--- config.mk ---
export PLATFORM = ihp-sg13g2
export DESIGN_NAME = mem_port1_arbiter
export DESIGN_NICKNAME = d
export VERILOG_FILES = /design/src/rtl/mem_port1_arbiter.sv
export SDC_FILE = /design/constraint.sdc
export NUM_CORES = 1
export LEC_CHECK = 0
export BUFFER_PORTS_ARGS = -buffer_cell sg13g2_buf_1
export CAP_MARGIN = 0
export CORE_ASPECT_RATIO = 1.75
export CORE_MARGIN = 20
export CORE_UTILIZATION = 26
export CTS_BUF_LIST = sg13g2_buf_16
export CTS_CLUSTER_DIAMETER = 40
export DETAILED_ROUTE_END_ITERATION = 8
export GPL_ROUTABILITY_DRIVEN = 0
export PLACE_DENSITY_LB_ADDON = 0.3
export SYNTH_ARGS = -nofsm -noshare
export SYNTH_HDL_FRONTEND = slang
export SYNTH_SLANG_ARGS = --single-unit
export TNS_END_PERCENT = 100
--- constraint.sdc ---
create_clock -name clk -period 1.86 [get_ports clk]
set_input_delay 0.093 -clock clk [delete_from_list [all_inputs] [get_ports clk]]
set_output_delay 0.093 -clock clk [all_outputs]
set_load 0.01 [all_outputs]
--- src/rtl/mem_port1_arbiter.sv ---
// rtl/mem_port1_arbiter.sv - port-1 arbiter: fixed priority to m0, starvation-forced grant to m1
module mem_port1_arbiter #(
  parameter int ADR_WIDTH  = 16,
  parameter int DATA_WIDTH = 64,
  parameter int MAX_WAIT   = 4
) (
  input  logic                  clk,
  input  logic                  rst,
  input  logic                  m0_req,
  input  logic                  m0_we,
  input  logic [ADR_WIDTH-1:0]  m0_adr,
  input  logic [DATA_WIDTH-1:0] m0_wdata,
  output logic                  m0_gnt,
  output logic                  m0_rvalid,
  output logic [DATA_WIDTH-1:0] m0_rdata,
  input  logic                  m1_req,
  input  logic                  m1_we,
  input  logic [ADR_WIDTH-1:0]  m1_adr,
  input  logic [DATA_WIDTH-1:0] m1_wdata,
  output logic                  m1_gnt,
  output logic                  m1_rvalid,
  output logic [DATA_WIDTH-1:0] m1_rdata,
  output logic                  mem_we,
  output logic [ADR_WIDTH-1:0]  mem_adr,
  output logic [DATA_WIDTH-1:0] mem_wdata,
  input  logic [DATA_WIDTH-1:0] mem_rdata,
  output logic                  m1_starved
);

  localparam logic [3:0] MAX_WAIT_C = 4'(MAX_WAIT);

  logic [3:0]            wait_cnt_q, wait_cnt_d;
  logic                  m0_rvalid_q, m0_rvalid_d;
  logic                  m1_rvalid_q, m1_rvalid_d;
  logic [DATA_WIDTH-1:0] m0_rdata_q, m0_rdata_d;
  logic [DATA_WIDTH-1:0] m1_rdata_q, m1_rdata_d;
  logic                  starve, m0_win, m1_win;

  always_comb begin
    starve     = (wait_cnt_q == MAX_WAIT_C);
    m1_win     = m1_req && (!m0_req || starve);
    m0_win     = m0_req && !m1_win;
    m0_gnt     = m0_win && !rst;
    m1_gnt     = m1_win && !rst;
    // With no winner the m0 fields are driven; mem_we stays low anyway.
    mem_adr    = m1_win ? m1_adr : m0_adr;
    mem_wdata  = m1_win ? m1_wdata : m0_wdata;
    mem_we     = (m0_gnt && m0_we) || (m1_gnt && m1_we);
    m1_starved = starve && m1_req;

    // A pulse pending from the cycle before reset is suppressed.
    m0_rvalid  = m0_rvalid_q && !rst;
    m1_rvalid  = m1_rvalid_q && !rst;
    m0_rdata   = m0_rdata_q;
    m1_rdata   = m1_rdata_q;

    wait_cnt_d = 4'd0;
    if (m1_req && !m1_gnt) begin
      wait_cnt_d = (wait_cnt_q >= MAX_WAIT_C) ? MAX_WAIT_C : wait_cnt_q + 4'd1;
    end

    m0_rvalid_d = m0_gnt && !m0_we;
    m1_rvalid_d = m1_gnt && !m1_we;
    m0_rdata_d  = m0_rvalid_d ? mem_rdata : m0_rdata_q;
    m1_rdata_d  = m1_rvalid_d ? mem_rdata : m1_rdata_q;
  end

  always_ff @(posedge clk) begin
    if (rst) begin
      wait_cnt_q  <= 4'd0;
      m0_rvalid_q <= 1'b0;
      m1_rvalid_q <= 1'b0;
      m0_rdata_q  <= '0;
      m1_rdata_q  <= '0;
    end else begin
      wait_cnt_q  <= wait_cnt_d;
      m0_rvalid_q <= m0_rvalid_d;
      m1_rvalid_q <= m1_rvalid_d;
      m0_rdata_q  <= m0_rdata_d;
      m1_rdata_q  <= m1_rdata_d;
    end
  end

endmodule

==> impl_metrics.tcl, run 1 <==
set metrics [dict create \
    dr.pass1.iters 4 \
    routedWlPerCell_um 33.16 \
    cts.path.max_buffers 3 \
    critPathLaunchType "flip-flop" \
    port-buffer-count 443 \
    area_growth_syn_to_layout_pct 48.62 \
    p_sw_mw 1.748 \
    min_path_type "primary input to flip-flop" \
    cp_slowest_cell "buf_1" \
    fin_setup_tns_ns 0 \
    synthCells 609 \
    violations "fanout limit" \
    hpwl_um 36840 \
    synth_cell_types 24 \
    path_clk_slew_ns 0.02 \
    setup_viol 0 \
    dp_worst_setup_slack_ns 0.4502 \
    grt_pass1_vias 6624 \
    crit_start "wait_cnt_q[2]" \
    tightest_slew_ns 0.2995 \
    ir_drop_mv 4.774 \
    htree_num_levels 5 \
    fin_crit_ns 1.702 \
    yosysWarnings 1 \
    cts_setup_buffers 0 \
    grt_use_total 0.07889 \
    netlist_area_sq_um 13190 \
    grt_max_degree 17 \
    drv_fanout 1 \
    drv_cap 0 \
    ant_nets 0 \
    clock_sinks 134 \
    cpMostUsedCell "buf_1" \
    switching_share 0.1735 \
    drc 0 \
    final_common_cell "buf_1" \
    hold_start "m0_req" \
    die_x_um 210.3 \
    dr_wl_metal4_um 1371 \
    max_freq_ghz 0.5875 \
    fin_nets 1506 \
    routed_wl_um 42440 \
    via_per_inst 4.952 \
    drt_iter0_drc 258 \
    clock_latency_ns 0.30 \
    setup_ws_ns 0.1580 \
    postPlaceCellArea_sq_um 17170 \
    r2r_start "wait_cnt_q[2]" \
    path_max_fanout 8 \
    design_area_sq_um 19600 \
    final_util 0.3913 \
    wl_metal3_um 19460 \
    die_area_sq_um 71060 \
    grt_overflow_total 0 \
    p_total_mw 10.08 \
    required_ns 1.77 \
    synth_flop_cell "dfrbpq_1" \
    postCtsHoldBufs 2 \
    antenna_found_initial 1 \
    multi_input_area_sq_um 5759 \
    p_seq_frac 0.407 \
    final_cell_mix "buf_1 (501), mux2_1 (204), nor2b_1 (194), dfrbpq_1 (134), tiehi (134)" \
    drv_slew 0 \
    p_leak_nw 2033 \
    vias 6339 \
    crit_type "flip-flop to primary output" \
    rows 78 \
    worstPathCellList "nor2b_2 > a21o_2 > nand2_1 > buf_1 > buf_1 > mux2_1 > buf_1" \
    die_y_um 338.0 \
    cts_resized 0 \
    cts_buffers 49 \
    fin_crit_sh 0.9151 \
    intPower_mw 8.327 \
    cts_tree "done" \
    end_kind "primary output" \
    finClkSkew_ns 0.02069 \
    drt-metal2-wl_um 21440 \
    status "complete, but fails checks" \
    ys_ff_latch 134 \
    cellPowerDensity_nw_per_um2 514.0 \
    syn_avg_cell_area_sq_um 21.66 \
    p_clk_frac 0.507 \
    root_buffer "buf_16" \
    critPathMaxStageDelay_ns 0.26 \
    core_sq_um 50100 \
    ios 444 \
    slew_headroom 0.8806 \
    drive_gt1_frac 0.05703 \
    synth-seq-area-share 0.4977 \
    hold_viol 0 \
    floorplan.initialDensity 0.2633 \
    regArea_sq_um 6565 \
    rsz0062_at_grt "false" \
    grt_pass1_wl_um 59240 \
    n_antenna_cell 0 \
    crit_arrival_ns 1.61 \
    combPwrFrac 0.086 \
    fillers 3152 \
    nWellTaps 0 \
]
layout make-up:
type	count	area share
sequential	134	0.3348
multi-input combinational	424	0.2938
timing repair buffer	529	0.2056
clock buffer	49	0.1134
tie	135	0.04998
clock inverter	6	0.001666
inverter	3	0.0008329
metal layers:
metal | track usage | share of wire | vias to the layer above
Metal5 | 0.001022 | 0.0041 | -
Metal4 | 0.007480 | 0.032 | 12
Metal3 | 0.1246 | 0.46 | 118
Metal2 | 0.1910 | 0.51 | 2841
Metal1 | - | - | 3368
sequential cells by signal, summed over array words and instances, names as in the netlist:
| register | flops |
|---|---|
| m0_rdata | 64 |
| m1_rdata | 64 |
| wait_cnt_q | 4 |
| m0_rvalid_q | 1 |
| m1_rvalid_q | 1 |
critical path: cells and delay by family (launching register included):
family                 cells  cell delay (ns)
muxes                      1             0.23
buffers and inverters      3             0.58
DFF                        1             0.19
AOI/OAI and AO/OA          1             0.14
and+or+nand+nor            2             0.19
cell usage after synthesis (2+ instances only):
master,instances,area (sq um)
a21oi_1,2,18.14
buf_1,20,145.2
buf_16,6,272.2
buf_2,3,27.22
buf_8,16,377.4
dfrbpq_1,134,6564
inv_1,3,16.33
mux2_1,204,3701
mux2_2,4,79.83
nand2_1,3,21.77
nand3_1,3,27.22
nand3b_1,2,25.40
nor2_1,3,21.77
nor2b_1,194,1760
nor3_1,2,18.14
nor4_1,2,21.77
metrics by stage:
stage               cells  hold WS (ns)
floorplan             742        0.1511
finish               1280       0.05321
detailed placement   1214        0.2679
global placement     1214        0.2593
global route         1280      0.001265
CTS                  1271      0.006566
power groups by stage:
stage / Clock (mW) / Sequential, mW / Combinational, mW
2_1_floorplan: 0 / 4.14 / 0.503
3_5_place_dp: 0 / 4.12 / 0.858
5_1_grt: 5.33 / 4.11 / 0.946
4_1_cts: 5.19 / 4.10 / 0.865
3_3_place_gp: 0 / 4.12 / 0.854
6_report: 5.11 / 4.10 / 0.869
cell families (layout without fill, tap and decap cells):
logic type | count (synthesis) | count (layout) | share of synthesized area
AOI/OAI and AO/OA | 3 | 3 | 0.002476
xor gates and xnor gates | 1 | 1 | 0.001100
buffers and inverters | 49 | 587 | 0.06465
DFF | 134 | 134 | 0.4977
muxes | 208 | 208 | 0.2867
other | 2 | 135 | 0.001100
and+or+nand+nor | 212 | 212 | 0.1464
final timing paths:
path | slack, ns | to | depth (start not counted)
worst min-delay path | 0.05 | m0_rvalid_q | 3
worst max-delay path | 0.16 | mem_wdata[23] | 7
worst min register to register | 0.31 | wait_cnt_q[0] | 1
worst max register to register | 0.45 | m0_rdata[16] | 7
Note: power is estimated with default switching activity, not from simulation.
==> run 2, diff against run 1 <==
Settings changed: CORE_MARGIN 20 to 25.
==> impl_metrics.tcl, run 2 (synthesized netlist as in run 1, its figures left out) <==
set metrics [dict create \
    status "complete, but fails checks" \
    violations "fanout limit" \
    die_y_um 348.0 \
    antenna_found_initial 0 \
    design_area_sq_um 19830 \
    tightest_slew_ns 0.2942 \
    root_buffer "buf_16" \
    use_metal4 0.009934 \
    htree_num_levels 5 \
    routedWlPerCell_um 34.17 \
    die_area_sq_um 76640 \
    finClkSkew_ns 0.008964 \
    setup_viol 0 \
    grt.busiest_layer "Metal2" \
    clock_latency_ns 0.30 \
    rsz0062_at_grt "false" \
    drt_iter0_drc 353 \
    grt_pass1_vias 6798 \
    path_clk_slew_ns 0.02 \
    area_growth_syn_to_layout_pct 50.32 \
    nWellTaps 0 \
    critPathLaunchType "flip-flop" \
    holdWs_ns 0.04376 \
    drc 0 \
    fin_cells 1299 \
    fin_crit_ns 1.643 \
    postPlaceCellArea_sq_um 17260 \
    end_kind "primary output" \
    vias 6493 \
    max_freq_ghz 0.6085 \
    worstPathCellList "nor2b_2 > a21o_2 > nand2_2 > buf_8 > buf_1 > mux2_1 > buf_1" \
    required_ns 1.77 \
    fillers 3104 \
    final_cell_mix "buf_1 (512), mux2_1 (204), nor2b_1 (194), dfrbpq_1 (134), tiehi (134)" \
    p_total_mw 10.09 \
    routed_wl_um 44380 \
    ir_drop_mv 4.973 \
    crit_type "flip-flop to primary output" \
    grt_use_total 0.07505 \
    grt_max_degree 17 \
    clock_sinks 134 \
    dp_worst_setup_slack_ns 0.4368 \
    setup_ws_ns 0.2167 \
    fin_nets 1525 \
    cts.path.max_buffers 3 \
    hpwl_um 38400 \
    use_metal3 0.1255 \
    final_common_cell "buf_1" \
    n_antenna_cell 0 \
    grt_util_metal2 0.1697 \
    crit_arrival_ns 1.55 \
    path_max_fanout 8 \
    dr.pass1.iters 4 \
    drv_fanout 1 \
    p_leak_nw 2021 \
    ant_nets 0 \
    cts_buffers 49 \
    place_inst 1225 \
    final_util 0.3969 \
    cts_tree "done" \
    slew_headroom 0.8827 \
    cts_setup_buffers 0 \
    drive_gt1_frac 0.05697 \
    grt_pass1_wl_um 60030 \
    hold_viol 0 \
    grt_overflow_total 0 \
    ios 444 \
    critPathMaxStageDelay_ns 0.22 \
    die_x_um 220.3 \
    fin_crit_sh 0.8835 \
    core_sq_um 49960 \
    cellPowerDensity_nw_per_um2 508.9 \
    drv_slew 0 \
    rows 78 \
    floorplan.initialDensity 0.2640 \
    min_path_type "primary input to flip-flop" \
    fin_setup_tns_ns 0 \
    port-buffer-count 443 \
    cpMostUsedCell "buf_1" \
    cp_slowest_cell "mux2_1" \
    via_per_inst 4.998 \
    drv_cap 0 \
]
## run 2: changes by cell type in the layout (fill, tap and decap cells not counted)
| cell | delta |
|---|---|
| buf_4 | -1 |
| nand2_2 | +1 |
| buf_1 | +11 |
| nand2_1 | -1 |
| dlygate4sd3_1 | +8 |
| buf_8 | +1 |
## run 2: layer usage
layer   routed length (um)  vias to the layer above  part of all wire
Metal5                   0                        -                 0
Metal1                   -                     3402                 -
Metal4                2353                        0             0.053
Metal2               20450                     2948              0.46
Metal3               21580                      143              0.49
## run 2: area by class of cell
cell class / count / area, sq um / area share
clock inverters: 6 / 32.66 / 0.001647
flip-flops and latches: 134 / 6565 / 0.3311
clock buffers: 49 / 2223 / 0.1121
inverters: 3 / 16.33 / 0.0008236
multi-input cells: 424 / 5763 / 0.2906
repair buffers: 548 / 4249 / 0.2143
tie cells: 135 / 979.8 / 0.04941
## run 2: timing repair
| item | in CTS | in global routing |
|---|---|---|
| gates resized for setup | 0 | 1 |
| endpoints found under the setup margin | 0 | 9 |
| hold buffers | 2 | 17 |
| hold endpoints to repair | 2 | 29 |
## run 2: worst max-delay path, delay by kind of cell (launching register included)
kind / cells / cell delay, ns
buffers and inverters: 3 / 0.45
DFF: 1 / 0.20
muxes: 1 / 0.22
AOI/OAI and AO/OA: 1 / 0.13
and+or+nand+nor: 2 / 0.27
## run 2: final timing paths
kind | from | end | slack (ns) | depth (start not counted)
max | wait_cnt_q[2] | mem_wdata[51] | 0.22 | 7
min | m0_req | m0_rvalid_q | 0.04 | 3
max reg2reg | wait_cnt_q[2] | m0_rdata[16] | 0.42 | 6
min reg2reg | wait_cnt_q[2] | wait_cnt_q[1] | 0.30 | 1
## run 2: report_power, final
group,internal [mW],switching [mW]
sequential,4.06,0.0343
combinational,0.463,0.427
clock,3.82,1.28
==> run 3, diff against run 2 <==
Settings changed: CORE_UTILIZATION 26 to 38, CTS_CLUSTER_DIAMETER 40 to 150.
==> impl_metrics.tcl, run 3 (synthesized netlist as in run 1, its figures left out) <==
set metrics [dict create \
    status "complete, but fails checks" \
    violations "fanout limit" \
    worstRegToRegCells 6 \
    cellPowerDensity_nw_per_um2 515.0 \
    ant_nets 0 \
    routedWlPerCell_um 32.60 \
    drv_fanout 1 \
    clock_latency_ns 0.29 \
    worstReg2RegEnd "m0_rdata[47]" \
    cts_resized 0 \
    p_leak_nw 1040 \
    root_buffer "buf_16" \
    path_clk_slew_ns 0.02 \
    fin_crit_sh 0.9032 \
    antenna_found_initial 0 \
    drv_cap 0 \
    end_kind "primary output" \
    hold_depth 3 \
    slew_headroom 0.8169 \
    drive_gt1_frac 0.05333 \
    via_per_inst 4.945 \
    finClkSkew_ns 0.01361 \
    nWellTaps 0 \
    crit_type "flip-flop to primary output" \
    ir_drop_mv 5.529 \
    port-buffer-count 443 \
    die_y_um 296.5 \
    grt_pass1_vias 6601 \
    ios 444 \
    cts_buffers 49 \
    setup_viol 0 \
    dr.pass1.iters 5 \
    die_area_sq_um 56580 \
    path_max_fanout 8 \
    r2r_setup_slack_ns 0.45 \
    grt_use_total 0.09563 \
    htree_num_levels 5 \
    vias 6305 \
    n_antenna_cell 0 \
    crit_start "wait_cnt_q[2]" \
    hpwl_um 36160 \
    drt_iter0_drc 378 \
    critPathLaunchType "flip-flop" \
    max_freq_ghz 0.5952 \
    required_ns 1.77 \
    clock_sinks 134 \
    floorplan.initialDensity 0.3890 \
    fin_crit_ns 1.680 \
    critical_path.endpoint "mem_wdata[7]" \
    fin_setup_tns_ns 0 \
    grt_pass1_wl_um 57200 \
    final_cell_mix "buf_1 (510), mux2_1 (204), nor2b_1 (194), dfrbpq_1 (134), tiehi (134)" \
    rows 64 \
    crit_arrival_ns 1.59 \
    drv_slew 0 \
    core_sq_um 33910 \
    hold_viol 0 \
    r2r_start "wait_cnt_q[2]" \
    cts_tree "done" \
    final_util 0.5745 \
    dp_worst_setup_slack_ns 0.3801 \
    die_x_um 190.8 \
    fin_nets 1501 \
    routed_wl_um 41570 \
    grt_overflow_total 0 \
    rsz0062_at_grt "false" \
    area_growth_syn_to_layout_pct 47.69 \
    setup_ws_ns 0.1800 \
    drc 0 \
    cts.path.max_buffers 3 \
    grt_max_degree 17 \
    cts_setup_buffers 0 \
    min_path_type "primary input to flip-flop" \
    tightest_slew_ns 0.4592 \
    final_common_cell "buf_1" \
]
-- run 3: cell count changes in the layout (fill, tap and decap cells not counted) --
cell	delta
buf_1	-2
buf_4	-1
buf_2	-4
nand2_2	-1
nand2_1	+1
dlygate4sd3_1	-17
-- run 3: timing repair --
action | CTS | global route
endpoints found under the hold margin | 2 | 0
setup endpoints to repair | 0 | 0
hold buffers | 2 | 0
-- run 3: how the worst min path moves through the flow --
stage                 start          end  slack, ns
2_1_floorplan         m0_we  m0_rvalid_q       0.15
6_report             m0_req  m0_rvalid_q       0.05
3_5_place_dp          m1_we  m1_rvalid_q       0.27
5_1_grt        mem_rdata[8]  m1_rdata[8]       0.04
4_1_cts              m0_req  m0_rvalid_q       0.03
3_3_place_gp          m1_we  m1_rvalid_q       0.26
-- run 3: area by class of cell --
class                      count  area [sq um]
clock buffer                  49          2223
multi-input combinational    424          5759
sequential                   134          6565
clock inverter                 6         32.66
inverter                       3         16.33
timing repair buffer         524          3906
tie                          135         979.8
fill                        1834         14430
-- run 3: layer usage --
metal | up-vias | GRT usage | wire length (um)
Metal4 | 2 | 0.003407 | 1491
Metal5 | - | 0 | 0
Metal2 | 2798 | 0.2278 | 19730
Metal3 | 151 | 0.1581 | 20340
Metal1 | 3354 | - | -
-- run 3: critical path, stage by stage (launching register included) --
cell and delay [ns]:
dfrbpq_1 0.20, nor2b_2 0.13, a21o_2 0.12, nand2_1 0.19
buf_2 0.20, buf_1 0.19, mux2_1 0.18, buf_1 0.10
-- run 3: through the flow --
stage                     cell area, sq um  instances  power, mW  hold slack (ns)
after floorplan                      14160        742      4.640           0.1511
after global placement               17190       1217      4.962           0.2600
after detailed placement             17190       1218      4.972           0.2743
after CTS                            19480       1275      10.10          0.02709
after global routing                 19480       1275      10.32          0.03746
final                                19480       1275      10.03          0.04550
-- run 3: report_power, final --
part	total (mW)	switching (mW)	internal, mW
clock network	5.09	1.27	3.82
registers	4.10	0.0351	4.06
logic	0.851	0.411	0.440
